==> config.mk <==
export PLATFORM = ihp-sg13g2
export DESIGN_NAME = mux_rr_arbiter_flat
export DESIGN_NICKNAME = d
export VERILOG_FILES = /design/src/rtl/mux_rr_arbiter_pkg.sv /design/src/rtl/mux_rr_arbiter_if.sv /design/src/rtl/mux_rr_arbiter_rr_pick.sv /design/src/rtl/mux_rr_arbiter.sv /design/src/flat_wrapper.sv
export SDC_FILE = /design/constraint.sdc
export NUM_CORES = 1
export LEC_CHECK = 0
export BUFFER_PORTS_ARGS = -buffer_cell sg13g2_buf_2
export CORE_AREA = 25 25 88 91
export DETAILED_ROUTE_END_ITERATION = 8
export DIE_AREA = 0 0 113 116
export PLACE_DENSITY = 0.8
export REMOVE_ABC_BUFFERS = 1
export SLEW_MARGIN = 20
export SYNTH_ARGS = -nofsm -noshare
export SYNTH_HDL_FRONTEND = slang
export SYNTH_SLANG_ARGS = --single-unit
==> constraint.sdc <==
create_clock -name clk -period 2.1 [get_ports clk]
set_clock_uncertainty 0.15 [all_clocks]
set_input_delay 0.63 -clock clk [delete_from_list [all_inputs] [get_ports clk]]
set_output_delay 0.63 -clock clk [all_outputs]
set_load 0.02 [all_outputs]
==> src/rtl/mux_rr_arbiter_pkg.sv <==
// mux_rr_arbiter_pkg: shared defaults, FSM state type and hold-counter sizing
package mux_rr_arbiter_pkg;
  localparam int SEL_W_DEF = 2;
  localparam int MAX_HOLD_DEF = 8;
  typedef enum logic {ST_IDLE = 1'b0, ST_GRANT = 1'b1} state_t;
  function automatic int hold_w(input int max_hold);
    return $clog2(max_hold) + 1;
  endfunction
endpackage

==> src/rtl/mux_rr_arbiter_if.sv <==
// mux_rr_arbiter_if: request/grant/select bundle between requesters and the arbiter
interface mux_rr_arbiter_if import mux_rr_arbiter_pkg::*; #(parameter int SEL_W = SEL_W_DEF) ();
  localparam int N_REQ = 2 ** SEL_W;
  logic [N_REQ-1:0] req;
  logic [N_REQ-1:0] grant;
  logic [SEL_W-1:0] selector;
  logic valid;
  logic switch_pulse;
  modport master(input req, output grant, selector, valid, switch_pulse);
  modport slave(output req, input grant, selector, valid, switch_pulse);
endinterface

==> src/rtl/mux_rr_arbiter_rr_pick.sv <==
// rr_pick: rotating priority encoder, first set req at or after ptr wins, optional masked index
module rr_pick #(parameter int SEL_W = 2) (
  input  logic [2**SEL_W-1:0] req,
  input  logic [SEL_W-1:0]    ptr,
  input  logic                mask_en,
  input  logic [SEL_W-1:0]    mask_idx,
  output logic                found,
  output logic [SEL_W-1:0]    idx
);
  // scanning downward lets the closest candidate to ptr overwrite the others
  always_comb begin
    found = 1'b0;
    idx = '0;
    for (int k = 2 ** SEL_W - 1; k >= 0; k--)
      if (req[ptr + SEL_W'(k)] && !(mask_en && (ptr + SEL_W'(k)) == mask_idx)) begin
        found = 1'b1;
        idx = ptr + SEL_W'(k);
      end
  end
endmodule

==> src/rtl/mux_rr_arbiter.sv <==
// mux_rr_arbiter: round-robin owner of a shared N_REQ:1 mux with hold-limit preemption
module mux_rr_arbiter import mux_rr_arbiter_pkg::*; #(
  parameter int SEL_W = SEL_W_DEF,
  parameter int MAX_HOLD = MAX_HOLD_DEF
) (
  input logic clk,
  input logic rst_n,
  mux_rr_arbiter_if.master bus
);
  localparam int N_REQ = 2 ** SEL_W;
  localparam int HW = hold_w(MAX_HOLD);
  localparam logic [HW-1:0] LAST = HW'(MAX_HOLD - 1);
  state_t state, state_n;
  logic [SEL_W-1:0] ptr, ptr_n, sel_n, pick_idx, nxt;
  logic [N_REQ-1:0] grant_n;
  logic [HW-1:0] hold_cnt, hold_n;
  logic sp_n, found, at_limit, rotate;
  assign nxt = bus.selector + SEL_W'(1);
  // while granted, scan starts after the owner and skips it
  rr_pick #(.SEL_W(SEL_W)) u_pick (
    .req(bus.req),
    .ptr(state == ST_GRANT ? nxt : ptr),
    .mask_en(state == ST_GRANT),
    .mask_idx(bus.selector),
    .found(found),
    .idx(pick_idx)
  );
  assign at_limit = (MAX_HOLD != 0) && hold_cnt == LAST;
  assign rotate = !bus.req[bus.selector] || (at_limit && found);
  assign bus.valid = |bus.grant;
  always_comb begin
    state_n = state;
    ptr_n = ptr;
    sel_n = bus.selector;
    grant_n = bus.grant;
    hold_n = hold_cnt;
    sp_n = 1'b0;
    if (state == ST_IDLE) begin
      if (found) begin
        state_n = ST_GRANT;
        sel_n = pick_idx;
        grant_n = N_REQ'(1) << pick_idx;
        hold_n = '0;
        sp_n = 1'b1;
      end
    end else if (rotate) begin
      ptr_n = nxt;
      hold_n = '0;
      state_n = found ? ST_GRANT : ST_IDLE;
      sel_n = found ? pick_idx : bus.selector;
      grant_n = found ? N_REQ'(1) << pick_idx : '0;
      sp_n = found;
    end else
      hold_n = at_limit ? '0 : hold_cnt + HW'(!(&hold_cnt));
  end
  always_ff @(posedge clk or negedge rst_n)
    if (!rst_n) begin
      state <= ST_IDLE;
      ptr <= '0;
      hold_cnt <= '0;
      bus.grant <= '0;
      bus.selector <= '0;
      bus.switch_pulse <= 1'b0;
    end else begin
      state <= state_n;
      ptr <= ptr_n;
      hold_cnt <= hold_n;
      bus.grant <= grant_n;
      bus.selector <= sel_n;
      bus.switch_pulse <= sp_n;
    end
endmodule

==> src/flat_wrapper.sv <==
// flat-port wrapper written by rule: the top's interface ports become plain ports
module mux_rr_arbiter_flat import mux_rr_arbiter_pkg::*;
#(
  parameter int SEL_W = SEL_W_DEF,
  parameter int MAX_HOLD = MAX_HOLD_DEF
)
  (clk, rst_n, bus_req, bus_grant, bus_selector, bus_valid, bus_switch_pulse);
  mux_rr_arbiter_if #(.SEL_W(SEL_W)) bus_i ();
  input logic clk;
  input logic rst_n;
  input wire logic [$bits(bus_i.req)-1:0] bus_req;
  output wire logic [$bits(bus_i.grant)-1:0] bus_grant;
  output wire logic [$bits(bus_i.selector)-1:0] bus_selector;
  output wire logic [$bits(bus_i.valid)-1:0] bus_valid;
  output wire logic [$bits(bus_i.switch_pulse)-1:0] bus_switch_pulse;
  assign bus_i.req = bus_req;
  assign bus_grant = bus_i.grant;
  assign bus_selector = bus_i.selector;
  assign bus_valid = bus_i.valid;
  assign bus_switch_pulse = bus_i.switch_pulse;
  mux_rr_arbiter #(.SEL_W(SEL_W), .MAX_HOLD(MAX_HOLD)) u_core (.clk(clk), .rst_n(rst_n), .bus(bus_i));
endmodule
# == Yosys cells after proc, flatten, opt, wreduce, memory -nomap -nowiden ==
# Index checks and enable logic that the tools add are counted.
# word_totals
reg_bits,14
latch_bits,0
ramBits,0
romBits,0
in_bits,6
output_inout_bits,8
mem_count,0
# op_classes
add_sub_neg,5
mul,0
div,0
magnitude_cmp,5
n_eq_ne,6
n_shift,1
mux,35
bitwise,0
n_reduce_logical,21
# op_table
operator,n
two-way mux 4 bit,8
two-way mux 2 bit,8
< comparator 2 x 3 -> 1 bit (second input constant),5
two-way mux 1 bit,14
binary-select mux 1 bit (select 2 bit),5
logical AND 1 bit,9
equality test 2 bit,4
zero test 1 bit,6
adder 2 x 1 -> 2 bit (second input constant),2
adder 2 bit (second input constant),2
adder 4 x 1 -> 4 bit,1
equality test 4 x 3 -> 1 bit (second input constant),1
AND reduction 2 bit,2
AND reduction 4 bit,1
OR reduction 4 bit,1
<< shifter 1 x 2 -> 4 bit (first input constant),1
inequality test 2 bit (second input constant),1
nonzero test 2 bit,1
logical OR 1 bit,1

# == Depth between registers and ports, before layout ==
# Gate-level depths: netlist of run 1.
# depth
depth_word,15
mapped_depth,9
mapped_depth_nobuf,7

# == Hierarchy ==
# Synthesis of run 1 repeated with hierarchy kept, for this count alone.
# unflattened
cells_unflattened,132
hier_area_um2,2003.0
# by_module_without_submodules
mod,instances,cells_each,area_each_um2,seq_area_each_um2
mux_rr_arbiter,1,79,1373.5,685.8
rr_pick,1,53,629.5,0.0

# == Worst setup path after synthesis of run 1 ==
# OpenSTA, ideal clock, no wires.
# synth_path
kind,input-to-reg
from,input bus_req[2]
to,register u_core.bus.grant[3] (netlist name)
setup_ps,119
arrival_time_ps,1581
path_slack_ps,250
stages,8
path_cell_list,buf_1 nor4_1 a21oi_1 or4_1 a22oi_1 buf_4 nor3_1 a21o_1
# synth_via
elab_chain_len,11
word_cells_on_any_way,33
# synth_rtl
item,line,rtl
start: declaration,flat_wrapper.sv:11,input wire logic [$bits(bus_i.req)-1:0] bus_req;
binary-select mux 1 bit (select 2 bit),mux_rr_arbiter_rr_pick.sv:15,if (req[ptr + SEL_W'(k)] && !(mask_en && (ptr + SEL_W'(k)) == mask_idx)) begin
two-way mux 1 bit (not written as such),mux_rr_arbiter_rr_pick.sv:15,
logical AND 1 bit,mux_rr_arbiter_rr_pick.sv:15,
two-way mux 2 bit or two-way mux 1 bit (tied branches) (4 in a row),mux_rr_arbiter_rr_pick.sv:15,
<< shifter 1 x 2 -> 4 bit or logical AND 1 bit (tied branches),"mux_rr_arbiter.sv:42, mux_rr_arbiter.sv:51, mux_rr_arbiter.sv:29",
two-way mux 4 bit or logical OR 1 bit (tied branches),"mux_rr_arbiter.sv:51, mux_rr_arbiter.sv:29",
two-way mux 4 bit or inequality test 2 bit (tied branches),--,
two-way mux 4 bit or AND reduction 2 bit (tied branches),--,
# Several ways; a longest one is shown, not always the timed one. The select of a mux whose other input is x is not followed.
# A chain may end at the register's enable or synchronous reset.

# == Worst setup path in the final report of run 1 ==
# layout_path
from,input bus_req[0]
to,register u_core.bus.grant[3] (netlist name)
# layout_via
elab_chain_len,11
word_cells_on_any_way,33
# layout_rtl
item,line
binary-select mux 1 bit (select 2 bit),mux_rr_arbiter_rr_pick.sv:15
two-way mux 1 bit (not written as such),mux_rr_arbiter_rr_pick.sv:15
logical AND 1 bit,mux_rr_arbiter_rr_pick.sv:15
two-way mux 2 bit or two-way mux 1 bit (tied branches) (4 in a row),mux_rr_arbiter_rr_pick.sv:15
<< shifter 1 x 2 -> 4 bit or logical AND 1 bit (tied branches),"mux_rr_arbiter.sv:42, mux_rr_arbiter.sv:51, mux_rr_arbiter.sv:29"
two-way mux 4 bit or logical OR 1 bit (tied branches),"mux_rr_arbiter.sv:51, mux_rr_arbiter.sv:29"
two-way mux 4 bit or inequality test 2 bit (tied branches),--
two-way mux 4 bit or AND reduction 2 bit (tied branches),--
# Several ways; a longest one is shown, not always the timed one. The select of a mux whose other input is x is not followed.

==> metrics, run 1 <==
post-synth cell types 29; CTS tree built; Final period util ~90%; global-route wire length before repair 6080 um; Synth top area share approximately 36%; die boundary width 113 um; PostCTS Resize Cnt 0; PwrDens between 600 and 700 nW/um^2; post-layout min period 1850 ps; Power Total between 1 and 1.5 mW; GPL Wtd Cong 0.523; row count 17; Final Max Tran Viols 0; Worst Path Max Fanout 7; Avg WL per Cell 23.7 um; # IOs 14; Sink Count 14; dominant synthesized flop cell dfrbpq_1; global-route usage over all layers under 10%; Comb pwr share 52.3%; worst endpoint data arrival time 1750 ps; final WL between 3000 and 4000 um; final worst slack ~250 ps; via/cell ratio around 6.7; vias 1057; HP Class reg2reg; core area 4010 um^2; vias in the first global route ~1000; Iter 0 DRT Violations around 140; Commonest cells post-synth nand2_1 (16), dfrbpq_1 (14), inv_1 (12), o21ai_1 (12); Die ar. roughly 13000 um^2; hold_sp u_core.hold_cnt[3]$_DFFE_PN0P_; CTS Buf Count 3; Hold Slack 136 ps; Worst-Margin Slew approximately 310 ps; clock latency on the worst-skew pair 160 ps; # H-tree levels 1; synth warn 1; RSZ-0062 raised after global routing false; final setup vio count 0; synth-to-layout area growth 7.50%; share of cells above drive strength 1 12.1%; n_diodes 0; Die Height around 120 um; CP Launch Type input pin; NetSw about 540 uW; syn_area_per_cell approximately 14 um^2; Tapcells 0; PortBufs 13; max-fanout violation count 0; WP data required roughly 2000 ps; crit end category flop; largest net degree at the start of global routing 9; register bit count reported by yosys 14; placed inst area between 2000 and 2500 um^2; Cells after Synth approximately 140; Switching Fraction a little under 40%; clock root buffer buf_2; hold depth 1; top cells by area, synth dfrbpq_1 (36%), nand2_1 (6.1%), o21ai_1 (5.7%); sequential power share between 40 and 50%; synthesized area roughly 1900 um^2; Place WS 101 ps; DRT antenna net count 0; Reg2Reg Depth 7; post-DP HPWL 3060 um; Longest Clk Path Bufs 2; Max Cap Violations 0; fin area around 2100 um^2; GRT Residual Overflow 0; clock-pin transition on the worst setup and hold timing paths roughly 60 ps; register area share after synthesis between 30% and 40%; initial antenna violation count 0; setup tns final 0 ps; # DRC 0; largest area contributor in the netlist dfrbpq_1; Starting Density ~48%; clock power share ~5.3%; postcts setup bufs 0; router iterations before antenna repair 4; end of the worst hold path u_core.hold_cnt[3]$_DFFE_PN0P_; Worst VDD drop 4.33 mV; most common cell in the netlist nand2_1; Filler cells around 240; critical path class in2reg; internal power between 800 and 900 uW; Slew HR between 80% and 90%; status completed; Net count, final 165; final hold viol count 0; FF-to-FF End u_core.bus.grant[3]$_DFFE_PN0P_; Fmax achieved between 0.5 and 0.6 GHz; hold buffer count at CTS 0; Reg2Reg Setup Slack around 260 ps; leakage ~130 nW; worst r2r src u_core.bus.selector[0]$_DFFE_PN0P_
final cells by class:
| class | count | area, um^2 | share of cell area [%] |
|---|---|---|---|
| clock buffers | 3 | 27.2 | 1.32 |
| inverters | 12 | 65.3 | 3.18 |
| flip-flops and latches | 14 | 686 | 33.4 |
| repair buffers | 23 | 191 | 9.27 |
| multi-input cells | 105 | 1090 | 52.9 |
power by group through the flow:
stage	sequential (mW)	clock [mW]	combinational, mW
floorplan	0.609	0	0.492
detailed placement	0.594	0	0.716
finish	0.587	0.0740	0.723
CTS	0.586	0.0774	0.721
global route	0.600	0.0890	0.801
global placement	0.590	0	0.699
kinds of logic (layout without fill, tap and decap cells):
logic type / after synthesis / in the layout / synth area share, %
AND/OR/NAND/NOR: 62 / 62 / 29.6
AO/OA/AOI/OAI: 36 / 36 / 19.9
buffers and inverters: 19 / 38 / 7.31
flip-flops: 14 / 14 / 35.9
multiplexers: 5 / 5 / 5.79
XOR/XNOR: 2 / 2 / 1.52
sequential cells by signal (all words and copies together), names as in the netlist:
name and cells:
u_core.bus.grant 4, u_core.bus.switch_pulse 1, u_core.bus.selector 2, u_core.state 1, u_core.hold_cnt 4, u_core.ptr 2
worst max path at each step:
stage                                        from                               to  cells past startpoint
2_1_floorplan                          bus_req[0]  u_core.bus.grant[3]$_DFFE_PN0P_                      6
3_3_place_gp                           bus_req[0]  u_core.bus.grant[0]$_DFFE_PN0P_                      8
3_5_place_dp                           bus_req[0]  u_core.bus.grant[1]$_DFFE_PN0P_                      8
4_1_cts        u_core.bus.selector[0]$_DFFE_PN0P_  u_core.bus.grant[1]$_DFFE_PN0P_                      8
5_1_grt        u_core.bus.selector[0]$_DFFE_PN0P_  u_core.bus.grant[0]$_DFFE_PN0P_                      8
6_report                               bus_req[0]  u_core.bus.grant[3]$_DFFE_PN0P_                      7
metrics by stage:
step                utilization, %  instances
finish                        51.3        157
CTS                           51.3        157
global route                  51.3        157
floorplan                        -        131
detailed placement            50.6        154
global placement              50.6        154
metal layers:
layer	part of all wire [%]	routed length, um	global-route usage [%]	up-vias
Metal1	-	-	-	537
Metal2	48	1800	9.77	476
Metal3	46	1710	6.47	44
Metal4	5.7	212	0	0
Metal5	0	0	0	-
placed cells by master, fill, tap and decap left out, types with 5 or more instances in the layout:
master    Yosys  layout
dfrbpq_1     14      14
nor3_1        5       5
nand3_1       7       7
nand2b_1      5       5
a22oi_1       5       5
a21oi_1       8       8
o21ai_1      12      12
a21o_1        8       8
buf_2         0      16
buf_1         5      10
nor2_1        8       8
nand2_1      16      16
nand4_1       5       5
inv_1        12      12
worst max-delay path, cell delays in order:
cell	delay [ps]
buf_2	90
o21ai_1	80
nand4_1	180
or4_1	290
a22oi_1	180
buf_1	170
a21o_1	130
Note: power is estimated with default switching activity, not from simulation.
==> run 2: changes to the inputs <==
--- a/config.mk
+++ b/config.mk
@@ -6,9 +6,10 @@
 export NUM_CORES = 1
 export LEC_CHECK = 0
 export BUFFER_PORTS_ARGS = -buffer_cell sg13g2_buf_2
-export CORE_AREA = 25 25 88 91
+export CAP_MARGIN = 20
+export CORE_AREA = 24 24 87 90
 export DETAILED_ROUTE_END_ITERATION = 8
-export DIE_AREA = 0 0 113 116
+export DIE_AREA = 0 0 111 114
 export PLACE_DENSITY = 0.8
 export REMOVE_ABC_BUFFERS = 1
 export SLEW_MARGIN = 20
==> metrics, run 2 (synthesized netlist as in run 1, its figures left out) <==
Reg2Reg Depth 8 (+1); FF-to-FF End u_core.bus.grant[3]$_DFFE_PN0P_; router iterations before antenna repair 4 (unchanged); Avg WL per Cell 22.7 um (-4.3%); Starting Density 50.3% (+2.6 points); HP Class reg2reg; vias in the first global route 1003 (+0.70%); final WL 3610 um (-3.1%); GRT Residual Overflow 0 (unchanged); row count 16 (-1); Largest regs u_core.bus.grant (4), u_core.hold_cnt (4); Slew HR 88.4% (+0.72 points); vias 1029 (-2.6%); status completed; Power Total 1.39 mW (+0.47%); Filler cells 224 (-7.1%); CTS tree built; n_diodes 0 (unchanged); placed insts 156 (+1.3%); Final Max Tran Viols 0 (unchanged); final core occ 54.4% (+3.2 points); CTS Buf Count 3 (unchanged); Reg2Reg Setup Slack 350 ps (+90 ps); register area 686 um^2 (unchanged); end of the worst hold path u_core.hold_cnt[3]$_DFFE_PN0P_; # IOs 14 (unchanged); die boundary width 111 um (-1.8%); largest net degree at the start of global routing 9 (unchanged); Longest Clk Path Bufs 2 (unchanged); leakage 116 nW (-11%); global-route usage over all layers 4.08% (+0.091 points); Die ar. 12700 um^2 (-3.5%); crit end category flop; hold buffer count at CTS 0 (unchanged); setup tns final 0 ps (unchanged); critical path class in2reg; postcts setup bufs 0 (unchanged); most frequent cells in the layout nand2_1 (16), buf_2 (16), dfrbpq_1 (14); PortBufs 13 (unchanged); GPL Wtd Cong 0.485 (-7.3%); initial antenna violation count 0 (unchanged); post-layout min period 1780 ps (-67.7 ps); Net count, final 167 (+1.2%); final setup vio count 0 (unchanged); Fmax achieved 0.562 GHz (+3.8%); via/cell ratio 6.47 (-3.9%); Finished Layout Cells 159 (+1.3%); Worst Path Max Fanout 8 (+1); global-route wire length before repair 5950 um (-2.3%); clock latency on the worst-skew pair 170 ps (about the same); clock-pin transition on the worst setup and hold timing paths 70 ps (about the same); hold depth 1 (unchanged); WP data required 2000 ps (about the same); RSZ-0062 raised after global routing false; Max Cap Violations 0 (unchanged); worst endpoint data arrival time 1680 ps (-70 ps); PostCTS Resize Cnt 0 (unchanged); synth-to-layout area growth 8.25%; clock root buffer buf_2; Iter 0 DRT Violations 83 (-40%); Multi-input gate area 1090 um^2 (unchanged); core area 3800 um^2 (-5.2%); DRT antenna net count 0 (unchanged); Die Height 114 um (-1.7%); Tapcells 0 (unchanged); fin area 2070 um^2 (+0.71%); Worst VDD drop 4.36 mV (+0.63%); placed inst area 2040 um^2 (+0.72%); max-fanout violation count 0 (unchanged); # H-tree levels 1 (unchanged); hold_sp u_core.hold_cnt[3]$_DFFE_PN0P_; worst r2r src u_core.bus.selector[0]$_DFFE_PN0P_; # DRC 0 (unchanged); PwrDens 672 nW/um^2 (-0.23%); post-DP HPWL 3000 um (-1.9%); Sink Count 14 (unchanged); share of cells above drive strength 1 11.9% (-0.15 points); final hold viol count 0 (unchanged); Worst-Margin Slew 290 ps (-17.9 ps); Final period util 84.7% (-3.2 points); CP Launch Type input pin
[run 2: cell count changes in the layout (fill, tap and decap cells not counted)]
cell,previous run,this run
buf_1,10,12
[run 2: worst max path at each step]
| stage | start | endpoint | slack [ps] | cells after the start |
|---|---|---|---|---|
| 2_1_floorplan | bus_req[0] | u_core.bus.grant[3]$_DFFE_PN0P_ | 270 | 6 |
| 3_3_place_gp | bus_req[0] | u_core.bus.grant[0]$_DFFE_PN0P_ | 200 | 8 |
| 3_5_place_dp | bus_req[0] | u_core.bus.grant[2]$_DFFE_PN0P_ | 130 | 8 |
| 4_1_cts | bus_req[0] | u_core.bus.grant[2]$_DFFE_PN0P_ | 320 | 8 |
| 5_1_grt | u_core.bus.selector[0]$_DFFE_PN0P_ | u_core.bus.grant[3]$_DFFE_PN0P_ | 210 | 8 |
| 6_report | bus_req[0] | u_core.bus.grant[2]$_DFFE_PN0P_ | 320 | 8 |
[run 2: report_power, final]
| group | internal (mW) | total, mW | switching (mW) |
|---|---|---|---|
| clock | 0.0288 | 0.0785 | 0.0496 |
| sequential | 0.506 | 0.582 | 0.0762 |
| combinational | 0.314 | 0.730 | 0.416 |
| total | 0.849 | 1.39 | 0.542 |
[run 2: routing by layer]
metal	track usage, %	routed length, um	vias to the layer above
Metal5	0	0	-
Metal4	0.154	194	0
Metal3	5.97	1470	45
Metal2	10.9	1950	446
Metal1	-	-	538
[run 2: final cells by class]
| type | count | area share [%] |
|---|---|---|
| clock buffers | 3 | 1.31 |
| inverters | 12 | 3.16 |
| multi-input cells | 105 | 52.5 |
| flip-flops and latches | 14 | 33.1 |
| repair buffers | 25 | 9.90 |
[run 2: critical path: stages]
cell     delay [ps]
buf_2            90
nor4_1          220
a21oi_1          70
or4_1           200
a22oi_1         180
buf_1           170
nand2_1          70
o21ai_1          40
[run 2: per-stage QoR]
stage	hold WS, ps	setup WS (ps)
6_report	133	321
5_1_grt	159	212
4_1_cts	135	317
3_5_place_dp	115	131
3_3_place_gp	127	196
2_1_floorplan	104	274
